## config.mk

```make
export PLATFORM = asap7
export DESIGN_NAME = ttt_token_processor_flat
export DESIGN_NICKNAME = d
export VERILOG_FILES = /design/src/rtl/ttt_token_processor_if.sv /design/src/rtl/ttt_token_processor.sv /design/src/flat_wrapper.sv
export SDC_FILE = /design/constraint.sdc
export NUM_CORES = 1
export LEC_CHECK = 0
export BUFFER_PORTS_ARGS = -buffer_cell BUFx2_ASAP7_75t_R
export CAP_MARGIN = 0
export CORE_ASPECT_RATIO = 1.4
export CORE_MARGIN = 3
export CORE_UTILIZATION = 45
export CORNER = BC
export DETAILED_ROUTE_END_ITERATION = 6
export PLACE_DENSITY = 0.7
export SETUP_SLACK_MARGIN = 50.0
export SKIP_LAST_GASP = 1
export SYNTH_ARGS = -nofsm -noshare
export SYNTH_HDL_FRONTEND = slang
export SYNTH_SLANG_ARGS = --single-unit
```

## constraint.sdc

```tcl
# times in ps, capacitances in fF
create_clock -name clk -period 370 [get_ports clk]
set_clock_uncertainty 20 [all_clocks]
set_input_delay 37 -clock clk [delete_from_list [all_inputs] [get_ports clk]]
set_output_delay 37 -clock clk [all_outputs]
set_load 1 [all_outputs]
```

## src/rtl/ttt_token_processor_if.sv

```systemverilog
// Bundled token/threshold inputs and event outputs of ttt_token_processor.
// The master side drives the stimulus and the slave side is the processor.
interface ttt_token_processor_if #(
  parameter int NEW_TOKENS_BITS = 4,
  parameter int TOKENS_BITS     = 8,
  parameter int DURATION_BITS   = 4
);
  logic                       ena;
  logic [NEW_TOKENS_BITS-1:0] new_good_tokens;
  logic [NEW_TOKENS_BITS-1:0] new_bad_tokens;
  logic [TOKENS_BITS-1:0]     good_tokens_threshold;
  logic [TOKENS_BITS-1:0]     bad_tokens_threshold;
  logic [DURATION_BITS-1:0]   duration;
  logic                       token_start;
  logic                       token_stop;
  logic                       active;
  logic [TOKENS_BITS-1:0]     good_count;

  modport master (
    output ena, new_good_tokens, new_bad_tokens,
           good_tokens_threshold, bad_tokens_threshold, duration,
    input  token_start, token_stop, active, good_count
  );

  modport slave (
    input  ena, new_good_tokens, new_bad_tokens,
           good_tokens_threshold, bad_tokens_threshold, duration,
    output token_start, token_stop, active, good_count
  );
endinterface

```

## src/rtl/ttt_token_processor.sv

```systemverilog
// Tick-tock-tokens processor: saturating good/bad accumulators, veto/fire logic and a timed active window.
// Optional macro TTT_RETRIGGER_EN lets tokens keep accumulating and reload the timer while ACTIVE.
module ttt_token_processor #(
  parameter int NEW_TOKENS_BITS = 4,
  parameter int TOKENS_BITS     = 8,
  parameter int DURATION_BITS   = 4
) (
  input  logic                  clk,
  input  logic                  rst_n,
  ttt_token_processor_if.slave  bus
);

  localparam int SUM_W = TOKENS_BITS + 1;

  typedef enum logic {IDLE, ACTIVE} state_t;

  state_t                     state_q, state_d;
  logic [TOKENS_BITS-1:0]     good_q, good_d;
  logic [TOKENS_BITS-1:0]     bad_q, bad_d;
  logic [DURATION_BITS-1:0]   timer_q, timer_d;
  logic                       start_q, start_d;
  logic                       stop_q, stop_d;

  logic [NEW_TOKENS_BITS-1:0] new_good;
  logic [NEW_TOKENS_BITS-1:0] new_bad;
  logic [SUM_W-1:0]           g_sum;
  logic [SUM_W-1:0]           b_sum;
  logic [TOKENS_BITS-1:0]     g_next;
  logic [TOKENS_BITS-1:0]     b_next;
  logic                       veto;
  logic                       fire;

  assign new_good = bus.new_good_tokens;
  assign new_bad  = bus.new_bad_tokens;

  // One extra sum bit catches overflow so the accumulators clamp at all-ones.
  assign g_sum  = {1'b0, good_q} + SUM_W'(new_good);
  assign b_sum  = {1'b0, bad_q} + SUM_W'(new_bad);
  assign g_next = g_sum[TOKENS_BITS] ? {TOKENS_BITS{1'b1}} : g_sum[TOKENS_BITS-1:0];
  assign b_next = b_sum[TOKENS_BITS] ? {TOKENS_BITS{1'b1}} : b_sum[TOKENS_BITS-1:0];

  // A zero threshold disables its rule; veto is checked before fire wherever both apply.
  assign veto = (bus.bad_tokens_threshold != '0) && (b_next >= bus.bad_tokens_threshold);
  assign fire = (bus.good_tokens_threshold != '0) && (g_next >= bus.good_tokens_threshold);

`ifdef TTT_RETRIGGER_EN
  logic retrig;
`endif

  always_comb begin
    state_d = state_q;
    good_d  = good_q;
    bad_d   = bad_q;
    timer_d = timer_q;
    start_d = 1'b0;
    stop_d  = 1'b0;
`ifdef TTT_RETRIGGER_EN
    retrig  = 1'b0;
`endif
    if (bus.ena) begin
      case (state_q)
        IDLE: begin
          if (veto) begin
            good_d = '0;
            bad_d  = '0;
          end else if (fire) begin
            state_d = ACTIVE;
            timer_d = bus.duration;
            start_d = 1'b1;
            good_d  = '0;
            bad_d   = '0;
          end else begin
            good_d = g_next;
            bad_d  = b_next;
          end
        end
        ACTIVE: begin
`ifdef TTT_RETRIGGER_EN
          if (veto) begin
            good_d = '0;
            bad_d  = '0;
          end else if (fire) begin
            retrig  = 1'b1;
            timer_d = bus.duration;
            good_d  = '0;
            bad_d   = '0;
          end else begin
            good_d = g_next;
            bad_d  = b_next;
          end
          // A reload on the last window cycle suppresses the exit.
          if (!retrig) begin
            if (timer_q == '0) begin
              state_d = IDLE;
              stop_d  = 1'b1;
            end else begin
              timer_d = timer_q - 1'b1;
            end
          end
`else
          good_d = '0;
          bad_d  = '0;
          if (timer_q == '0) begin
            state_d = IDLE;
            stop_d  = 1'b1;
          end else begin
            timer_d = timer_q - 1'b1;
          end
`endif
        end
        default: state_d = IDLE;
      endcase
    end
  end

  always_ff @(posedge clk) begin
    if (!rst_n) begin
      state_q <= IDLE;
      good_q  <= '0;
      bad_q   <= '0;
      timer_q <= '0;
      start_q <= 1'b0;
      stop_q  <= 1'b0;
    end else begin
      state_q <= state_d;
      good_q  <= good_d;
      bad_q   <= bad_d;
      timer_q <= timer_d;
      start_q <= start_d;
      stop_q  <= stop_d;
    end
  end

  assign bus.token_start = start_q;
  assign bus.token_stop  = stop_q;
  assign bus.active      = (state_q == ACTIVE);
  assign bus.good_count  = good_q;

endmodule

```

## src/flat_wrapper.sv

```systemverilog
// flat-port wrapper written by rule: the top's interface ports become plain ports
module ttt_token_processor_flat 
#(
  parameter int NEW_TOKENS_BITS = 4,
  parameter int TOKENS_BITS     = 8,
  parameter int DURATION_BITS   = 4
)
  (clk, rst_n, bus_ena, bus_new_good_tokens, bus_new_bad_tokens, bus_good_tokens_threshold, bus_bad_tokens_threshold, bus_duration, bus_token_start, bus_token_stop, bus_active, bus_good_count);
  ttt_token_processor_if #(.NEW_TOKENS_BITS(NEW_TOKENS_BITS), .TOKENS_BITS(TOKENS_BITS), .DURATION_BITS(DURATION_BITS)) bus_i ();
  input  logic clk;
  input  logic rst_n;
  input wire logic [$bits(bus_i.ena)-1:0] bus_ena;
  input wire logic [$bits(bus_i.new_good_tokens)-1:0] bus_new_good_tokens;
  input wire logic [$bits(bus_i.new_bad_tokens)-1:0] bus_new_bad_tokens;
  input wire logic [$bits(bus_i.good_tokens_threshold)-1:0] bus_good_tokens_threshold;
  input wire logic [$bits(bus_i.bad_tokens_threshold)-1:0] bus_bad_tokens_threshold;
  input wire logic [$bits(bus_i.duration)-1:0] bus_duration;
  output wire logic [$bits(bus_i.token_start)-1:0] bus_token_start;
  output wire logic [$bits(bus_i.token_stop)-1:0] bus_token_stop;
  output wire logic [$bits(bus_i.active)-1:0] bus_active;
  output wire logic [$bits(bus_i.good_count)-1:0] bus_good_count;
  assign bus_i.ena = bus_ena;
  assign bus_i.new_good_tokens = bus_new_good_tokens;
  assign bus_i.new_bad_tokens = bus_new_bad_tokens;
  assign bus_i.good_tokens_threshold = bus_good_tokens_threshold;
  assign bus_i.bad_tokens_threshold = bus_bad_tokens_threshold;
  assign bus_i.duration = bus_duration;
  assign bus_token_start = bus_i.token_start;
  assign bus_token_stop = bus_i.token_stop;
  assign bus_active = bus_i.active;
  assign bus_good_count = bus_i.good_count;
  ttt_token_processor #(.NEW_TOKENS_BITS(NEW_TOKENS_BITS), .TOKENS_BITS(TOKENS_BITS), .DURATION_BITS(DURATION_BITS)) u_core (.clk(clk), .rst_n(rst_n), .bus(bus_i));
endmodule
```

==> metrics.yaml, run 1 <==
outcome: "finished clean"
worstMarginPinSlew_ps: 81.00
portBuffers: 41
gp_congestion: 0.5786
cts_tree: "built"
cts_made_buffers: 3
sw_frac_of_total: 0.3474
fp.dieArea_um2: 213.2
stdcell_count: 411
crit_path_cell_trace: "INVx3 > NAND2x2 > FAx1 > OR2x2 > AO221x2 > AO21x1 > OA211x2 > OA211x2 > AND4x1 > OA21x2 > BUFx6f > NOR3x2 > AND3x1 > OA21x2"
synth_async_sr_flop_share: 0
postRouteAntennaNets: 0
finalCritPeriodShare: 0.9369
boundaryPins: 42
htreeDepth: 1
dr.first_iter.drc_count: 54
syn_to_final_growth_pct: 21.57
setup_tns_ps: 0
max_stage_delay_ps: 49
diodes: 0
slew_viol_final: 0
die_w_um: 13.23
cts.clk_slew.worst_paths_ps: 28
p_switching_mw: 0.09774
arrival_ps: 355
grt_pass1_vias: 2503
regArea_um2: 6.721
clock-sinks: 23
grt_usage: 0.04125
worstSetupEndpointType: "register"
placed_area_um2: 37.60
synth_cell_types: 44
total_leakage_power_nw: 26.27
root_buffer: "BUFx2"
synthMostInstantiatedCell: "INVx1"
cp.required_ps: 379
synth_fp_nets: 319
yosysSeqAreaShare: 0.2037
min_path_type: "in2reg"
placedCellCount: 395
clkPwrFrac: 0.153
yosysWarnings: 1
vias_per_cell: 6.433
p_seq_frac: 0.382
core_region_area_um2: 69.81
nNetsFinal: 373
hold_viol: 0
avgSynthCellArea_um2: 0.1151
drc: 0
drive_gt1_frac: 0.4926
dr.pass1.iters: 3
finalSetupViolations: 0
intPower_mw: 0.1836
synthCells: 286
dp_slack_ps: -0.1663
crit_type: "reg2reg"
wl_per_cell_um: 1.832
synth_area_leaders: "DFFHQNx1, OA21x2, AND2x2, AO21x1, NAND2x1"
netlist_top_cells_count: "INVx1, OA21x2, DFFHQNx1"
grt_pass1_wl_mm: 1.177
start_kind: "register"
relSlewSlack: 0.7469
yosysTopAreaCellShare: 0.2037
grt_max_degree: 24
hpwl_um: 609.8
synth_area_um2: 32.92
design_area_um2: 40.02
clk_latency_ps: 36
synth_top_area_cell: "DFFHQNx1"
rsz0062_at_grt: "true"
synth-seq-cells: 23
power_mw: 0.2814
multi_input_area_um2: 24.16
vdd_ir_drop_max_v: 0.002112
start_util: 0.4716
row_count: 36
cts_buffer_depth: 2
synth_flop_cell: "DFFHQNx1"
wl_um: 753
fin_ws_ps: 23.36
grt-ovfl-total: 0
vias: 2644
power_density_nw_per_um2: 7030
fill_cells: 391
p_comb_frac: 0.465
slowest_stage: "DFFHQNx2"
timing.fmax_mhz: 2885
cap_violations: 0
dieHeight_um: 16.12
min_period_ps: 346.6
worstPathMaxFanout: 5
==> cell usage in the layout, fill, tap and decap left out, types with 3 or more instances in the layout <==
cell type / instances
AND2x2: 21
AND3x1: 10
AND4x1: 5
AO21x1: 22
AO22x1: 7
AO32x1: 3
AOI21x1: 8
AOI221x1: 3
BUFx2: 45
BUFx3: 13
BUFx6f: 4
DFFHQNx1: 22
INVx1: 35
INVx2: 5
NAND2x1: 18
NAND2x2: 3
NOR2x1: 13
NOR3x2: 4
OA211x2: 8
OA21x2: 26
OAI21x1: 4
OR2x2: 9
OR4x1: 8
XNOR2x2: 9
==> stage by stage <==
step | utilization | hold WS, ps
3_5_place_dp | 0.5386 | 25.35
2_1_floorplan | - | 23.22
6_report | 0.5733 | 12.09
5_1_grt | 0.5733 | 11.08
3_3_place_gp | 0.5386 | 25.16
4_1_cts | 0.5712 | 11.53
==> cells by family (layout without fill, tap and decap cells) <==
| kind of cell | after synthesis | count (layout) | synth area share |
|---|---|---|---|
| AO/OA/AOI/OAI | 99 | 99 | 0.3539 |
| AND/OR/NAND/NOR | 98 | 101 | 0.2865 |
| buffers and inverters | 54 | 104 | 0.09566 |
| flip-flops | 23 | 23 | 0.2037 |
| XOR/XNOR | 9 | 9 | 0.04384 |
| adder cells (fa/ha/maj) | 3 | 3 | 0.01639 |
==> metal layers <==
layer,track usage,up-vias,routed length [um]
M7,0,-,0
M1,-,1110,-
M6,0,0,0
M3,0.08765,108,380
M5,0.02128,0,49
M4,0.01317,23,58
M2,0.07762,1403,264
==> worst paths after layout <==
path	startpoint	endpoint	slack (ps)	cells after the start
min	bus_duration[3]	u_core.timer_q[3]	12	3
max	u_core.bad_q[0]	u_core.bad_q[7]	23	14
max reg2reg	u_core.bad_q[0]	u_core.bad_q[7]	23	14
min reg2reg	u_core.timer_q[3]	u_core.bus.token_stop	26	1
==> critical path: cells and delay by family, from the launching register on <==
family / cells / cell delay, ps
simple gates: 5 / 82
compound gates: 6 / 140
fa+ha+maj: 1 / 20
flops: 1 / 49
buf+inv: 2 / 27
==> cell type report <==
class / instances / area share
tap: 72 / 0.05246
inverter: 42 / 0.05100
timing repair buffer: 58 / 0.1177
multi-input combinational: 212 / 0.6036
sequential: 23 / 0.1679
clock buffer: 4 / 0.007286
==> power by group through the flow <==
stage | Sequential, mW | Clock [mW] | Combinational (mW)
floorplan | 0.109 | 0 | 0.0995
global placement | 0.111 | 0 | 0.118
detailed placement | 0.111 | 0 | 0.118
CTS | 0.107 | 0.0433 | 0.130
global route | 0.108 | 0.0452 | 0.137
finish | 0.107 | 0.0431 | 0.131
==> flip-flops by register name (all words and copies together) (netlist names) <==
register,count
u_core.bus.good_count,8
u_core.bad_q,8
u_core.bus.token_stop,1
u_core.bus.token_start,1
u_core.bus.active,1
u_core.timer_q,4
==> repair_timing <==
item,in CTS,in global routing
setup endpoints to repair,21,22
setup buffers,8,1
pin swaps,13,7
gates resized for setup,12,1
cloned,3,0
hold buffers,0,0
Note: power is estimated with default switching activity, not from simulation.
==> inputs of run 2 (changes only) <==
--- a/config.mk
+++ b/config.mk
@@ -12,7 +12,8 @@
 export CORE_UTILIZATION = 45
 export CORNER = BC
 export DETAILED_ROUTE_END_ITERATION = 6
-export PLACE_DENSITY = 0.7
+export MAX_ROUTING_LAYER = M5
+export PLACE_DENSITY = 0.67
 export SETUP_SLACK_MARGIN = 50.0
 export SKIP_LAST_GASP = 1
 export SYNTH_ARGS = -nofsm -noshare
==> constraint.sdc (replaced) <==
# times in ps, capacitances in fF
create_clock -name clk -period 415 [get_ports clk]
set_clock_uncertainty 20 [all_clocks]
set_input_delay 41.5 -clock clk [delete_from_list [all_inputs] [get_ports clk]]
set_output_delay 41.5 -clock clk [all_outputs]
set_load 1 [all_outputs]
==> run 2 against run 1 <==
Net effect: sequential share of layout area rose by 0.72 points; sequential power shrank 9%; worst setup slack better by 38 ps; global-route usage increased by 1.2 points; die area stayed put; wire length is 3.3% lower; design area is 4.3% lower; worst hold slack gained 2.2 ps; core utilization is 2.5 points lower; highest routed layer unchanged.
==> metrics.yaml, run 2 (synthesis results as in run 1) <==
outcome: "finished clean"
power_density_nw_per_um2: 6675
vdd_ir_drop_max_v: 0.001734
cp.required_ps: 424
hpwl_um: 618.6
worstHoldStart: "rst_n"
fp.dieArea_um2: 213.2
cap_violations: 0
dieHeight_um: 16.12
cts_tree: "built"
power_mw: 0.2557
wl_um: 728
start_util: 0.4716
cp.depth: 15
worst-path-buf-inv: 3
arrival_ps: 363
htreeDepth: 1
grt_pass1_vias: 2518
worstSetupEndpointType: "register"
min_path_type: "in2reg"
wl_per_cell_um: 1.825
layout_common_cells: "BUFx2, INVx1, OA21x2, DFFHQNx1"
row_count: 36
die_w_um: 13.23
stdcell_count: 399
total_leakage_power_nw: 24.54
diodes: 0
nNetsFinal: 361
max_stage_delay_ps: 45
syn_to_final_growth_pct: 16.34
postRouteAntennaNets: 0
crit_family: "compound AO/OA/AOI/OAI gates"
cts.clk_slew.worst_paths_ps: 30
finalSetupViolations: 0
worstPathMaxFanout: 9
vias_per_cell: 6.434
crit_path_cell_trace: "INVx2 > NAND2x2 > FAx1 > OR2x2 > AO221x2 > AND4x1 > AO21x1 > AO32x1 > OA31x2 > AOI221x1 > BUFx6f > NOR3x2 > BUFx3 > AO22x1 > AND2x2"
vias: 2567
hold_viol: 0
grt_max_degree: 24
grt_usage: 0.05314
dr.pass1.iters: 4
core_region_area_um2: 69.81
ff2ff_path_depth: 15
root_buffer: "BUFx2"
cts_buffer_depth: 2
drive_gt1_frac: 0.4679
clock-sinks: 23
whs_ps: 14.28
placedCellCount: 388
finalCritPeriodShare: 0.8533
portBuffers: 41
grt-ovfl-total: 0
grt_pass1_wl_mm: 1.175
worstMarginPinSlew_ps: 65.42
clk_latency_ps: 37
drc: 0
slowest_stage: "DFFHQNx1"
cts_made_buffers: 3
crit_type: "reg2reg"
setup_tns_ps: 0
dr.first_iter.drc_count: 41
gp_congestion: 0.6471
relSlewSlack: 0.7956
boundaryPins: 42
hold_depth: 2
timing.fmax_mhz: 2824
final_common_cell: "BUFx2"
min_period_ps: 354.1
rsz0062_at_grt: "true"
crit_start: "u_core.bus.good_count[0]"
slew_viol_final: 0
reg2reg_from: "u_core.bus.good_count[0]"
start_kind: "register"
==> run 2: final cells by class <==
| type | instances | area (um2) |
|---|---|---|
| fillers | 397 | 31.51 |
| multi-input cells | 209 | 23.21 |
| flip-flops and latches | 23 | 6.707 |
| repair buffers | 49 | 3.805 |
| well taps | 72 | 2.100 |
| inverters | 42 | 2.027 |
| clock buffers | 4 | 0.4520 |
==> run 2: metal layers <==
| metal | wire (um) | vias to the layer above | global-route usage |
|---|---|---|---|
| M4 | 44 | 26 | 0.008234 |
| M6 | 0 | 0 | - |
| M2 | 279 | 1347 | 0.08177 |
| M7 | 0 | - | - |
| M3 | 363 | 110 | 0.08848 |
| M1 | - | 1084 | - |
| M5 | 41 | 0 | 0.01776 |
==> run 2: power breakdown <==
part | leakage (nW) | switching (mW) | internal [mW]
combinational | 20.4 | 0.0504 | 0.0551
sequential | 3.77 | 0.00795 | 0.0895
clock | 0.359 | 0.0264 | 0.0262
==> run 2: per-stage QoR <==
stage | util | worst slack, ps | instance area [um2]
finish | 0.5487 | 60.88 | 38.30
global route | 0.5487 | 49.48 | 38.30
CTS | 0.5428 | 50.71 | 37.89
detailed placement | 0.5294 | 29.53 | 36.96
global placement | 0.5294 | 33.11 | 36.96
floorplan | - | 50.25 | 32.92
==> run 2: final timing paths <==
| check | end | slack [ps] |
|---|---|---|
| max reg2reg | u_core.bus.good_count[6] | 61 |
| min | u_core.bus.good_count[4] | 14 |
| min reg2reg | u_core.timer_q[2] | 27 |
| max | u_core.bus.good_count[6] | 61 |
==> run 2: what timing repair did <==
item / 4_1_cts / 5_1_grt
endpoints found under the setup margin: 20 / 18
setup buffers: 4 / 3
hold buffers: 0 / 0
endpoints found under the hold margin: 0 / 0
resized for setup: 1 / 4
pin swaps: 2 / 7
==> inputs of run 3 (changes only) <==
==> constraint.sdc (replaced) <==
# times in ps, capacitances in fF
create_clock -name clk -period 455 [get_ports clk]
set_clock_uncertainty 20 [all_clocks]
set_input_delay 45.5 -clock clk [delete_from_list [all_inputs] [get_ports clk]]
set_output_delay 45.5 -clock clk [all_outputs]
set_load 1 [all_outputs]
==> run 3 against run 2 <==
Net effect: core utilization fell by 1.4 points; power down 11%; design area down 2.6%; wire length down 0.55%; sequential share of layout area rose by 0.46 points; critical path depth decreased by 2; cell count decreased by 2.0%; sequential cell count unchanged; worst setup slack improved by 8.6 ps; via count down 1.9%; register-to-register slack improved by 9 ps.
==> metrics.yaml, run 3 (synthesis results as in run 1) <==
outcome: "finished clean"
cp.required_ps: 471
relSlewSlack: 0.7948
worstMarginPinSlew_ps: 65.67
wl_m2_um: 271
fill_cells: 435
boundaryPins: 42
clock-sinks: 23
syn_to_final_growth_pct: 13.37
start_kind: "register"
cts_tree: "built"
dieHeight_um: 16.12
finalCritPeriodShare: 0.8472
power_density_nw_per_um2: 6117
timing.fmax_mhz: 2594
vias_per_cell: 6.437
whs_ps: 18.93
portBuffers: 41
drc: 0
postCtsSetupRepairBufs: 0
arrival_ps: 402
die_w_um: 13.23
wl_per_cell_um: 1.852
cts_repair_resize_count: 0
nNetsFinal: 353
min_period_ps: 385.5
wl_m4_um: 52
vias: 2517
slowest_stage: "DFFHQNx1"
grt_max_degree: 24
setup_tns_ps: 0
grt-ovfl-total: 0
fin_ws_ps: 69.52
dr.pass1.iters: 4
min_path_type: "in2reg"
root_buffer: "BUFx2"
grt_pass1_vias: 2450
drive_gt1_frac: 0.4389
cap_violations: 0
crit_type: "reg2reg"
wl_um: 724
cts_buffer_depth: 2
slew_viol_final: 0
layout_common_cells: "BUFx2, INVx1, OA21x2, DFFHQNx1"
fp.dieArea_um2: 213.2
holdBufCountCts: 0
hold_viol: 0
crit_family: "compound AO/OA/AOI/OAI gates"
cts.clk_slew.worst_paths_ps: 31
wl_m3_um: 360
worst-path-buf-inv: 1
final_common_cell: "BUFx2"
htreeDepth: 1
worstPathMaxFanout: 18
finalSetupViolations: 0
dr.first_iter.drc_count: 67
total_leakage_power_nw: 23.46
vdd_ir_drop_max_v: 0.001545
crit_path_cell_trace: "INVx1 > NAND2x1 > FAx1 > AND2x2 > AO221x1 > NAND2x1 > OA211x2 > OA211x2 > AND4x1 > OA21x2 > NOR3x2 > OA211x2 > OA21x2"
gp_congestion: 0.6292
grt_pass1_wl_mm: 1.147
hpwl_um: 622.6
clk_latency_ps: 37
r2r_slack_ps: 70
diodes: 0
rsz0062_at_grt: "false"
postRouteAntennaNets: 0
grt_usage: 0.05187
worstSetupEndpointType: "register"
core_region_area_um2: 69.81
max_stage_delay_ps: 53
start_util: 0.4716
dp_slack_ps: 61.86
cts_made_buffers: 3
row_count: 36
cpMostUsedCell: "OA211x2"
[run 3: cell count changes in the layout (fill, tap and decap cells not counted), moves of 2 or more]
cell     previous run  this run
BUFx3               6         0
BUFx6f              2         0
NAND2x1            18        20
NAND2x2             3         1
[run 3: power by group]
group          switching, mW  internal, mW
logic                 0.0445        0.0469
clock network         0.0238        0.0239
registers            0.00761        0.0817
total                 0.0759         0.152
[run 3: metal layers]
| metal | global-route usage | vias up | share of wire |
|---|---|---|---|
| M1 | - | 1067 | - |
| M2 | 0.07735 | 1333 | 0.37 |
| M3 | 0.08779 | 96 | 0.50 |
| M4 | 0.01025 | 21 | 0.072 |
| M5 | 0.01610 | 0 | 0.055 |
| M6 | - | 0 | 0 |
| M7 | - | - | 0 |
[run 3: worst reg2reg max path, delay by kind of cell, from the launching register on]
family                     cells  stage delay, ps
AOI/OAI and AO/OA              6             162
adders and majority gates      1              22
buffers and inverters          1              19
DFF                            1              53
and+or+nand+nor                5             110
[run 3: per-stage QoR]
step	area, um2	power [mW]	utilization	cells
3_5_place_dp	36.87	0.1837	0.5282	387
6_report	37.32	0.2283	0.5347	391
3_3_place_gp	36.87	0.1833	0.5282	387
2_1_floorplan	32.92	0.1691	-	286
5_1_grt	37.32	0.2359	0.5347	391
4_1_cts	37.32	0.2298	0.5347	391
[run 3: path summary, 6_finish.rpt]
kind                startpoint                    end  depth (start not counted)
min reg2reg  u_core.timer_q[3]  u_core.bus.token_stop                          1
min            bus_duration[3]      u_core.timer_q[3]                          3
max            u_core.bad_q[0]        u_core.bad_q[5]                         13
max reg2reg    u_core.bad_q[0]        u_core.bad_q[5]                         13
[run 3: layout make-up]
| type | count | area (um2) | area share |
|---|---|---|---|
| multi-input cells | 209 | 23.07 | 0.6180 |
| flip-flops and latches | 23 | 6.707 | 0.1797 |
| repair buffers | 41 | 2.989 | 0.08008 |
| well taps | 72 | 2.100 | 0.05625 |
| inverters | 42 | 2.012 | 0.05391 |
| clock buffers | 4 | 0.4520 | 0.01211 |
